File: config.mk
export PLATFORM = asap7
export DESIGN_NAME = multi_phase_signal_ctrl_flat
export DESIGN_NICKNAME = d
export VERILOG_FILES = /design/src/rtl/multi_phase_signal_ctrl_if.sv /design/src/rtl/multi_phase_signal_ctrl.sv /design/src/flat_wrapper.sv
export SDC_FILE = /design/constraint.sdc
export NUM_CORES = 1
export LEC_CHECK = 0
export ABC_AREA = 1
export BUFFER_PORTS_ARGS = -buffer_cell BUFx2_ASAP7_75t_R
export CORE_AREA = 1.5 1.5 8.4 8
export CORNER = BC
export DETAILED_ROUTE_END_ITERATION = 8
export DIE_AREA = 0 0 9.9 9.5
export PLACE_DENSITY_LB_ADDON = 0.2
export SLEW_MARGIN = 40
export SYNTH_ARGS = -nofsm -noshare
export SYNTH_HDL_FRONTEND = slang
export SYNTH_SLANG_ARGS = --single-unit
File: constraint.sdc
# times in ps, capacitances in fF
create_clock -name clk -period 245 [get_ports clk]
set_input_delay 12.25 -clock clk [delete_from_list [all_inputs] [get_ports clk]]
set_output_delay 12.25 -clock clk [all_outputs]
set_load 1 [all_outputs]
File: src/rtl/multi_phase_signal_ctrl_if.sv
// Signal-controller bus: vehicle demand in, lamps and status out.
// With EMERGENCY_PREEMPT_EN defined, the bus also carries preempt and preempt_ph.
interface multi_phase_signal_ctrl_if #(
    parameter int unsigned NUM_PHASES = 4
);
    localparam int unsigned PW = (NUM_PHASES > 1) ? $clog2(NUM_PHASES) : 1;

    logic [NUM_PHASES-1:0] veh_req;
    logic [NUM_PHASES-1:0] red;
    logic [NUM_PHASES-1:0] yellow;
    logic [NUM_PHASES-1:0] green;
    logic [PW-1:0]         phase;
    logic [1:0]            ctrl_state;
`ifdef EMERGENCY_PREEMPT_EN
    logic                  preempt;
    logic [PW-1:0]         preempt_ph;

    modport master (
        input  veh_req, preempt, preempt_ph,
        output red, yellow, green, phase, ctrl_state
    );
    modport slave (
        output veh_req, preempt, preempt_ph,
        input  red, yellow, green, phase, ctrl_state
    );
`else
    modport master (
        input  veh_req,
        output red, yellow, green, phase, ctrl_state
    );
    modport slave (
        output veh_req,
        input  red, yellow, green, phase, ctrl_state
    );
`endif
endinterface

File: src/rtl/multi_phase_signal_ctrl.sv
// N-phase round-robin traffic-signal controller with gap-out, max-out and all-red clearance.
// Optional emergency preemption is enabled by defining EMERGENCY_PREEMPT_EN.
module multi_phase_signal_ctrl #(
    parameter int unsigned NUM_PHASES = 4,
    parameter int unsigned TW         = 8,
    parameter int unsigned GREEN_T    = 25,
    parameter int unsigned MIN_GREEN  = 10,
    parameter int unsigned YELLOW_T   = 5,
    parameter int unsigned ALLRED_T   = 2
) (
    input  logic                  clk,
    input  logic                  reset,
    multi_phase_signal_ctrl_if.master bus
);
    localparam int unsigned PW = (NUM_PHASES > 1) ? $clog2(NUM_PHASES) : 1;

    localparam logic [TW-1:0] GREEN_LAST  = TW'(GREEN_T - 1);
    localparam logic [TW-1:0] MIN_LAST    = TW'(MIN_GREEN - 1);
    localparam logic [TW-1:0] YELLOW_LAST = TW'(YELLOW_T - 1);
    localparam logic [TW-1:0] ALLRED_LAST = TW'(ALLRED_T - 1);

    // Elaboration-time parameter range checks
    if (NUM_PHASES < 2 || NUM_PHASES > 8) begin : g_bad_num_phases
        $error("NUM_PHASES must be in 2..8");
    end
    if (GREEN_T < 1 || 64'(GREEN_T) > (64'd1 << TW)) begin : g_bad_green_t
        $error("GREEN_T must be in 1..2^TW");
    end
    if (MIN_GREEN < 1 || MIN_GREEN > GREEN_T) begin : g_bad_min_green
        $error("MIN_GREEN must be in 1..GREEN_T");
    end
    if (YELLOW_T < 1 || 64'(YELLOW_T) > (64'd1 << TW)) begin : g_bad_yellow_t
        $error("YELLOW_T must be in 1..2^TW");
    end
    if (ALLRED_T < 1 || 64'(ALLRED_T) > (64'd1 << TW)) begin : g_bad_allred_t
        $error("ALLRED_T must be in 1..2^TW");
    end

    typedef enum logic [1:0] {
        ST_GREEN   = 2'b00,
        ST_YELLOW  = 2'b01,
        ST_ALLRED  = 2'b10,
        ST_PREEMPT = 2'b11
    } state_e;

    state_e          state_q, state_d;
    logic [PW-1:0]   phase_q, phase_d;
    logic [PW-1:0]   target_q, target_d;
    logic [TW-1:0]   timer_q, timer_d;

    logic [PW-1:0]   nxt;
    logic [PW-1:0]   idx;
    logic            other_req;
    logic            gap_out;
    logic            max_out;
    logic [NUM_PHASES-1:0] lamp_g, lamp_y;

`ifdef EMERGENCY_PREEMPT_EN
    logic            preempt_hit;
    // Out-of-range preempt_ph requests are ignored so no lamp can go dark
    assign preempt_hit = bus.preempt && (32'(bus.preempt_ph) < NUM_PHASES);
`endif

    // Nearest demanding phase after the current one; the descending scan lets the closest win
    always_comb begin
        nxt       = phase_q;
        idx       = '0;
        other_req = 1'b0;
        for (int d = NUM_PHASES - 1; d >= 1; d--) begin
            idx = PW'((32'(phase_q) + 32'(d)) % 32'(NUM_PHASES));
            if (bus.veh_req[idx]) begin
                nxt       = idx;
                other_req = 1'b1;
            end
        end
    end

    assign gap_out = (timer_q >= MIN_LAST) && !bus.veh_req[phase_q];
    assign max_out = (timer_q == GREEN_LAST);

    // Next-state logic
    always_comb begin
        state_d  = state_q;
        phase_d  = phase_q;
        target_d = target_q;
        timer_d  = timer_q + TW'(1);
        case (state_q)
            ST_GREEN: begin
                timer_d = max_out ? timer_q : timer_q + TW'(1);
                if (other_req && (gap_out || max_out)) begin
                    state_d  = ST_YELLOW;
                    timer_d  = '0;
                    target_d = nxt;
                end
`ifdef EMERGENCY_PREEMPT_EN
                if (preempt_hit) begin
                    timer_d = '0;
                    if (bus.preempt_ph == phase_q) begin
                        state_d  = ST_PREEMPT;
                        target_d = target_q;
                    end else begin
                        state_d  = ST_YELLOW;
                        target_d = bus.preempt_ph;
                    end
                end
`endif
            end
            ST_YELLOW: begin
                if (timer_q == YELLOW_LAST) begin
                    state_d = ST_ALLRED;
                    timer_d = '0;
                end
`ifdef EMERGENCY_PREEMPT_EN
                if (preempt_hit) target_d = bus.preempt_ph;
`endif
            end
            ST_ALLRED: begin
`ifdef EMERGENCY_PREEMPT_EN
                if (preempt_hit) target_d = bus.preempt_ph;
`endif
                if (timer_q == ALLRED_LAST) begin
                    state_d = ST_GREEN;
                    timer_d = '0;
                    phase_d = target_d;
                end
            end
`ifdef EMERGENCY_PREEMPT_EN
            ST_PREEMPT: begin
                timer_d = '0;
                if (!bus.preempt) begin
                    state_d  = ST_YELLOW;
                    target_d = nxt;
                end
            end
`endif
            default: begin
                state_d  = ST_GREEN;
                phase_d  = '0;
                target_d = '0;
                timer_d  = '0;
            end
        endcase
    end

    // State register
    always_ff @(posedge clk) begin
        if (reset) begin
            state_q  <= ST_GREEN;
            phase_q  <= '0;
            target_q <= '0;
            timer_q  <= '0;
        end else begin
            state_q  <= state_d;
            phase_q  <= phase_d;
            target_q <= target_d;
            timer_q  <= timer_d;
        end
    end

    // Lamp decode: exactly one of red/yellow/green per phase
    always_comb begin
        lamp_g = '0;
        lamp_y = '0;
        for (int i = 0; i < NUM_PHASES; i++) begin
            if (32'(phase_q) == 32'(i)) begin
`ifdef EMERGENCY_PREEMPT_EN
                lamp_g[i] = (state_q == ST_GREEN) || (state_q == ST_PREEMPT);
`else
                lamp_g[i] = (state_q == ST_GREEN);
`endif
                lamp_y[i] = (state_q == ST_YELLOW);
            end
        end
    end

    assign bus.green      = lamp_g;
    assign bus.yellow     = lamp_y;
    assign bus.red        = ~(lamp_g | lamp_y);
    assign bus.phase      = phase_q;
    assign bus.ctrl_state = 2'(state_q);

endmodule
File: src/flat_wrapper.sv
// flat-port wrapper written by rule: the top's interface ports become plain ports
module multi_phase_signal_ctrl_flat 
#(
    parameter int unsigned NUM_PHASES = 4,
    parameter int unsigned TW         = 8,
    parameter int unsigned GREEN_T    = 25,
    parameter int unsigned MIN_GREEN  = 10,
    parameter int unsigned YELLOW_T   = 5,
    parameter int unsigned ALLRED_T   = 2
)
  (clk, reset, bus_veh_req, bus_red, bus_yellow, bus_green, bus_phase, bus_ctrl_state);
  multi_phase_signal_ctrl_if #(.NUM_PHASES(NUM_PHASES)) bus_i ();
  input  logic clk;
  input  logic reset;
  input wire logic [$bits(bus_i.veh_req)-1:0] bus_veh_req;
  output wire logic [$bits(bus_i.red)-1:0] bus_red;
  output wire logic [$bits(bus_i.yellow)-1:0] bus_yellow;
  output wire logic [$bits(bus_i.green)-1:0] bus_green;
  output wire logic [$bits(bus_i.phase)-1:0] bus_phase;
  output wire logic [$bits(bus_i.ctrl_state)-1:0] bus_ctrl_state;
  assign bus_i.veh_req = bus_veh_req;
  assign bus_red = bus_i.red;
  assign bus_yellow = bus_i.yellow;
  assign bus_green = bus_i.green;
  assign bus_phase = bus_i.phase;
  assign bus_ctrl_state = bus_i.ctrl_state;
  multi_phase_signal_ctrl #(.NUM_PHASES(NUM_PHASES), .TW(TW), .GREEN_T(GREEN_T), .MIN_GREEN(MIN_GREEN), .YELLOW_T(YELLOW_T), .ALLRED_T(ALLRED_T)) u_core (.clk(clk), .reset(reset), .bus(bus_i));
endmodule
# Yosys cells after proc, flatten, opt, wreduce, memory -nomap -nowiden
# Index checks and enable logic that the tools add are counted.
totals:
  regBits: 14
  latchBits: 0
  ramBits: 0
  romBits: 0
  in_bits: 6
  out_inout_bits: 16
  elab_cells: 75
  memories: 0
classes:
  n_addsub: 4
  multipliers: 0
  n_div: 0
  magnitude_cmp: 5
  n_eq_ne: 12
  shifts: 0
  muxes: 35
  bitwise_logic: 4
  n_reduce_logical: 11
ops:
  columns: ["op", "n"]
  rows:
  - ["$mux 8", 4]
  - ["$pmux 8 s3", 1]
  - ["$mux 2", 8]
  - ["$mux 1", 15]
  - ["$lt 2x3->1 const B", 4]
  - ["$add 8x1->8 const B", 1]
  - ["$bmux 1 s2", 4]
  - ["$eq 8x1->1 const B", 1]
  - ["$eq 8x3->1 const B", 1]
  - ["$eq 8x5->1 const B", 1]
  - ["$ge 8x4->1 const B", 1]
  - ["$pmux 2 s2", 2]
  - ["$eq 2x2->1 const B", 3]
  - ["$ne 2x1->1 const B", 3]
  - ["$pmux 2 s3", 1]
  - ["$add 2x2->2 const B", 2]
  - ["$eq 2x1->1 const B", 2]
  - ["$logic_not 2->1", 2]
  - ["$not 4->4", 1]
  - ["$or 4x4->4", 1]
  - ["$reduce_and 2->1", 2]
  - ["$reduce_or 2->1", 2]
  - ["$ne 3x3->1 const B", 1]
  - ["$reduce_and 3->1", 1]
  - ["other kinds (5)", 7]

# Logic depth before layout (Yosys ltp)
# Gate-level depths: netlist of run 1.
logic_depth:
  word_depth: 9
  ltp_mapped: 11
  depth_no_buf: 10

# Worst setup path after synthesis of run 1
# OpenSTA, ideal clock, no wires.
synth_path:
  path_type: "register to register"
  start: "register u_core.phase_q[0], in the netlist u_core.bus.phase[0]"
  end: "register u_core.timer_q[7]"
  setup_time_ps: 14.8
  arrival_ps: 185.2
  required_ps: 230.2
  slack_ps: 45.0
  stages_incl_launch_ff: 11
  path_buffers: 2
  period_less_slack_ps: 200.0
  path_cell_list: "DFFHQNx1 -> BUFx12f -> BUFx12f -> NOR2x2 -> OAI21x1 -> NAND2x2 -> NOR2x2 -> INVx2 -> AOI21x1 -> NOR2x2 -> NOR3x2"
synth_between:
  elab_chain_len: 9
  elab_cells_between_ends: 21
  classes_between: "add/sub: 3; eq/ne: 1; mux: 13; reduce/logical: 4"
synth_rtl:
  columns: ["item", "line_no", "text"]
  rows:
  - ["start: declaration", "multi_phase_signal_ctrl.sv:47", "logic [PW-1:0] phase_q, phase_d;"]
  - ["start signal: assignment", "multi_phase_signal_ctrl.sv:154", "phase_q <= phase_d;"]
  - ["$add 2x2->2", "multi_phase_signal_ctrl.sv:70", "idx = PW'((32'(phase_q) + 32'(d)) % 32'(NUM_PHASES));"]
  - ["$bmux 1 s2", "multi_phase_signal_ctrl.sv:71", "if (bus.veh_req[idx]) begin"]
  - ["$mux 1 (implied by the code)", "multi_phase_signal_ctrl.sv:71", null]
  - ["$mux 1 (3 in series)", "multi_phase_signal_ctrl.sv:71", null]
  - ["$logic_and 1x1->1 (*)", "multi_phase_signal_ctrl.sv:90", "if (other_req && (gap_out || max_out)) begin"]
  - ["$mux 8", "multi_phase_signal_ctrl.sv:90", null]
  - ["$pmux 8 s3", "multi_phase_signal_ctrl.sv:87", "case (state_q)"]
  - ["end signal: assignment", "multi_phase_signal_ctrl.sv:156", "timer_q <= timer_d;"]
  - ["end: declaration", "multi_phase_signal_ctrl.sv:49", "logic [TW-1:0] timer_q, timer_d;"]
# Every way passes the cells marked *; elsewhere a longest branch is shown, timed or not. The select of a mux whose other input is x is not followed.
# A chain may end at the register's enable or synchronous reset.

# Worst setup path after layout of run 1
layout_path:
  start: "register u_core.phase_q[0], in the netlist u_core.bus.phase[0]"
  end: "register u_core.timer_q[4]"
# Same word-level chain as after synthesis.

==> results of run 1 <==
## per-stage QoR
step           std cells  cell area (um2)  utilization (%)  setup WS [ps]  power [W]
2_1_floorplan        185             20.7                -           45.0   0.000121
3_3_place_gp         249             23.0             54.0           35.6   0.000126
3_5_place_dp         249             23.0             54.0           34.2   0.000126
4_1_cts              253             23.3             54.8           30.8   0.000179
5_1_grt              253             23.3             54.8           19.2   0.000184
6_report             253             23.3             54.8           27.2   0.000178
## cells in the final DEF (no fill, tap or decap), types with 5 or more instances in the layout
master,count
INVx1,32
NAND2x1,24
BUFx2,24
NOR2x1,17
AOI21x1,16
OAI21x1,14
DFFHQNx1,14
AND2x2,13
NOR3x1,8
AND3x1,7
NAND2x2,6
AO21x1,6
OA21x2,5
## per-layer routing
metal  GRT usage [%]  up-vias  part of all wire [%]
M7                 0        -                     0
M2              12.2      800                    44
M1                 -      626                     -
M4              1.75        8                   9.2
M3              8.96       70                    44
M5             0.998        0                   1.9
M6                 0        0                     0
## cell type report
cell class | instances | area (um2) | share of cell area (%)
Multi-Input combinational cell | 130 | 14.1 | 60.3
Sequential cell | 14 | 4.08 | 17.5
Timing Repair Buffer | 23 | 1.76 | 7.56
Inverter | 36 | 1.75 | 7.50
Tap cell | 46 | 1.34 | 5.75
Clock buffer | 4 | 0.335 | 1.44
## logic make-up after synthesis
kind of cell / count (synthesis)
AOI/OAI and AO/OA: 44
xor gates and xnor gates: 1
buffers and inverters: 41
DFF: 14
and+or+nand+nor: 85
## worst max-delay path by stage
stage	to	slack [ps]
after floorplan	u_core.timer_q[7]$_SDFFE_PP0P_	45
after global placement	u_core.timer_q[7]$_SDFFE_PP0P_	36
after detailed placement	u_core.timer_q[7]$_SDFFE_PP0P_	34
after CTS	u_core.timer_q[4]$_SDFFE_PP0P_	31
after global routing	u_core.timer_q[5]$_SDFFE_PP0P_	19
final	u_core.timer_q[4]$_SDFFE_PP0P_	27
## sequential cells by signal (all words and copies together), names as in the netlist
register	cells
u_core.bus.phase	2
u_core.target_q	2
u_core.bus.ctrl_state	2
u_core.timer_q	8
## worst max-delay path, stage by stage (launching register included)
cell and delay (ps):
DFFHQNx1 39, BUFx6f 21, NAND2x2 18, INVx1 13, OAI21x1 17, NAND2x2 11
NOR2x2 13, INVx2 7, AOI21x1 21, NOR2x2 27, NOR3x1 12
## where the power goes
part	internal, W	switching [W]	total, W
logic	0.0000122	0.0000212	0.0000335
clock network	0.0000263	0.0000283	0.0000546
registers	0.0000875	0.00000194	0.0000895
total	0.000126	0.0000515	0.000178
==> impl_metrics.ini, run 1 <==
[worst_setup_path]
end_kind = flop
cp_data_required_time_ps = 265
reg2reg_depth = 10
r2r_start = u_core.bus.phase[0]$_SDFFE_PP0P_
r2r_end = u_core.timer_q[4]$_SDFFE_PP0P_
rrSetupSlack_ps = 27
critical_path_class = flop to flop
startpoint = u_core.bus.phase[0]$_SDFFE_PP0P_
crit_path_start_kind = flop
cp_max_fo = 15
arrival_ps = 238

[final_layout]
layout-drive-gt1-share_pct = 30.4
num_antenna_cells = 0
fill_cells = 232
synthToLayoutAreaGrowth_pct = 12.7
nNetsFinal = 214

[clock_tree]
cts_sinks = 14
clock_path_buffers = 2
cts_resized = 0
clkLatencyLatePin_ps = 31
postCtsHoldBufs = 0
cts_buffers = 3
h-tree-depth = 1
cts_tree = done
clk_pin_slew_ps = 19
post-cts-setup-buffers = 0
cts_root_buffer = BUFx2

[flow_run]
maxCapViolations = 0

[synthesis]
synth_top_area_share_pct = 19.7
yosysUniqueCellTypes = 30
async_flop_share_pct = 0
synthSimpleGateAreaFrac_pct = 43.3
syn_avg_cell_area_um2 = 0.112
synth_top_cell_by_area = DFFHQNx1
netlist_top_cells_count = INVx1, NAND2x1, NOR2x1, AOI21x1
synthXorXnorAreaFrac_pct = 0.775
synthCells = 185
synth.cell_area_um2 = 20.7
syn-num-nets = 191
ys_seq_area_share_pct = 19.7
synth-compound-area-share_pct = 23.9
ys_top_cells_by_area = DFFHQNx1, NAND2x1, AOI21x1
synth_comb_area_leader = simple AND/OR/NAND/NOR gates
synth-adder-area-share_pct = 0
yosysMostFrequentCell = INVx1
ys_ff_latch = 14
ys.flop_type = DFFHQNx1
yosys_warnings = 1

[timing]
fin_crit_ps = 218
fin_hold_ws_ps = 5.76
finalSetupTns_ps = 0
worst_pin_slew_ps = 61.5
hold_viol = 0
relSlewSlack_pct = 80.8
finalClockSkew_ps = 1.76
setup_violations = 0
clock.fmax_ghz = 4.59
finalMaxSlewViolations = 0
rsz0062_at_grt = no
period_share_pct = 88.9

[hold_path]
holdPathStages = 2
hold_class = primary input to flop
hold_path_end = u_core.target_q[1]$_SDFFE_PP0P_
hold_start = reset

[die]
die_h_um = 9.50
start_util_pct = 48.6
core_area_um2 = 42.6
die_w_um = 9.90
rows = 23
fp.dieArea_um2 = 94.1
io_pins = 22

[run_status]
outcome = finished, final reports clean

[global_routing]
grt_pass1_wl_um = 613
grt_start_max_net_pins = 16
grt_pass1_vias = 1397
grt.total_usage_pct = 4.93
grt-ovfl-total = 0

[pwr]
max-vdd-ir-drop_v = 0.00353
leakagePower_nw = 15.6
powerDensity_nw_per_um2 = 7610

[route]
wl_m3_um = 159
vias = 1504
wl_um = 359
post_drt_wl_per_cell_um = 1.42
ant_nets = 0
wl_m4_um = 33
drtPass1Iterations = 2
vias_per_cell = 5.94
drt-m2-wl_um = 159
drt_iter0_markers = 21
drc = 0

[placed_design]
dp_hpwl_um = 309
port_buffers = 21
place_congestion = 0.527
Power figures use the tool's default switching activity.
==> inputs of run 2 (changes only) <==
--- a/config.mk
+++ b/config.mk
@@ -9,6 +9,7 @@
 export BUFFER_PORTS_ARGS = -buffer_cell BUFx2_ASAP7_75t_R
 export CORE_AREA = 1.5 1.5 8.4 8
 export CORNER = BC
+export CTS_BUF_LIST = BUFx8_ASAP7_75t_R
 export DETAILED_ROUTE_END_ITERATION = 8
 export DIE_AREA = 0 0 9.9 9.5
 export PLACE_DENSITY_LB_ADDON = 0.2
==> impl_metrics.ini, run 2 (synthesis results as in run 1) <==
[run_status]
outcome = finished, final reports clean

[final_layout]
final_common_cell = INVx1
nNetsFinal = 214
final_area_um2 = 23.7
largest_register_ffs = 8
layout-drive-gt1-share_pct = 30.4
register_area_um2 = 4.08
synthToLayoutAreaGrowth_pct = 14.5
multi_input_area_um2 = 14.1
top_register = u_core.timer_q
fill_cells = 231
stdcell_count = 253
final_cell_mix = INVx1, NAND2x1, BUFx2, NOR2x1, AOI21x1
final_core_util_pct = 55.7
num_antenna_cells = 0

[worst_setup_path]
crit_chain = BUFx6f, NAND2x2, INVx1, OAI21x1, NAND2x2, NOR2x2, INVx2, AOI21x1, NOR2x2, NOR3x1
critical_path_class = flop to flop
arrival_ps = 234
crit_path_start_kind = flop
reg2reg_depth = 10
rrSetupSlack_ps = 33
end_kind = flop
r2r_end = u_core.timer_q[3]$_SDFFE_PP0P_
cp_data_required_time_ps = 267
r2r_start = u_core.bus.phase[0]$_SDFFE_PP0P_
cpPeakStageDelay_ps = 37
cpMaxStageDelayCell = DFFHQNx1
cp_max_fo = 15

[timing]
rsz0062_at_grt = no
fin_crit_ps = 212
finalClockSkew_ps = 0.756
finalMaxSlewViolations = 0
relSlewSlack_pct = 81.3
finalSetupTns_ps = 0
hold_viol = 0
worst_pin_slew_ps = 59.9
clock.fmax_ghz = 4.71
period_share_pct = 86.6
setup_violations = 0
fin_ws_ps = 32.7

[route]
vias = 1493
wl_um = 359
drc = 0
vias_per_cell = 5.90
drtPass1Iterations = 2
ant_nets = 0
drt_iter0_markers = 12
post_drt_wl_per_cell_um = 1.42

[clock_tree]
cts_resized = 0
post-cts-setup-buffers = 0
cts_buffers = 3
clock_path_buffers = 2
cts_sinks = 14
cts_tree = done
postCtsHoldBufs = 0
clkLatencyLatePin_ps = 32
clk_pin_slew_ps = 9
h-tree-depth = 1
cts_root_buffer = BUFx8

[global_routing]
grt_pass1_vias = 1399
busiest_layer = M2
grt-ovfl-total = 0
grt_pass1_wl_um = 611
gr-usage-m2_pct = 11.9
m3_usage_pct = 9.12
grt_use_m4_pct = 1.75
grt.total_usage_pct = 4.89
grt_start_max_net_pins = 16

[placed_design]
port_buffers = 21
dp_hpwl_um = 309
place_congestion = 0.527
preCtsSetupSlack_ps = 34.2
post-place-cells = 249
placed_cell_area_um2 = 23.0

[flow_run]
maxCapViolations = 0

[pwr]
max-vdd-ir-drop_v = 0.00524
leakagePower_nw = 16.0
powerDensity_nw_per_um2 = 9590

[die]
io_pins = 22
rows = 23
fp.dieArea_um2 = 94.1
core_area_um2 = 42.6
die_h_um = 9.50
start_util_pct = 48.6
die_w_um = 9.90

[hold_path]
hold_class = primary input to flop
holdPathStages = 2
hold_start = reset
hold_path_end = u_core.target_q[1]$_SDFFE_PP0P_
[run 2: changes by cell type in the layout (fill, tap and decap cells not counted)]
| cell | before | now |
|---|---|---|
| BUFx8 | 0 | 4 |
| BUFx2 | 24 | 21 |
| BUFx4f | 1 | 0 |
[run 2: how the worst max path moves through the flow]
stage,startpoint,to,slack [ps]
finish,u_core.bus.phase[0]$_SDFFE_PP0P_,u_core.timer_q[3]$_SDFFE_PP0P_,33
global route,u_core.bus.phase[0]$_SDFFE_PP0P_,u_core.timer_q[5]$_SDFFE_PP0P_,22
CTS,u_core.bus.phase[0]$_SDFFE_PP0P_,u_core.timer_q[5]$_SDFFE_PP0P_,34
detailed placement,u_core.bus.phase[0]$_SDFFE_PP0P_,u_core.timer_q[7]$_SDFFE_PP0P_,34
global placement,u_core.bus.ctrl_state[1]$_SDFFE_PP0P_,u_core.timer_q[7]$_SDFFE_PP0P_,36
floorplan,u_core.bus.phase[0]$_SDFFE_PP0P_,u_core.timer_q[7]$_SDFFE_PP0P_,45
[run 2: area by class of cell]
class	instances	area share, %
Timing Repair Buffer	23	7.44
Inverter	36	7.38
Tap cell	46	5.66
Sequential cell	14	17.2
Multi-Input combinational cell	130	59.3
Clock buffer	4	2.95
[run 2: routing by layer]
layer / wire length, um / share of wire (%) / vias up
M7: 0 / 0 / -
M6: 0 / 0 / 0
M5: 7 / 1.9 / 0
M4: 33 / 9.2 / 10
M3: 159 / 44 / 73
M2: 159 / 44 / 784
M1: - / - / 626
[run 2: critical path: cells and delay by family (launching register included)]
family | cells | cell delay, ps
AND/OR/NAND/NOR | 5 | 80
flip-flops | 1 | 37
AO/OA/AOI/OAI | 2 | 37
buffers and inverters | 3 | 42
[run 2: power by group]
group,switching (W),leakage [nW],internal (W)
clock,0.0000299,0.609,0.0000735
sequential,0.00000194,2.30,0.0000885
combinational,0.0000213,13.0,0.0000122
total,0.0000532,16.0,0.000174
[run 2: metrics by stage]
| stage | hold slack (ps) | total power, W |
|---|---|---|
| 2_1_floorplan | 10.4 | 0.000121 |
| 3_3_place_gp | 42.0 | 0.000126 |
| 3_5_place_dp | 42.1 | 0.000126 |
| 4_1_cts | 7.19 | 0.000229 |
| 5_1_grt | 7.71 | 0.000233 |
| 6_report | 6.76 | 0.000227 |
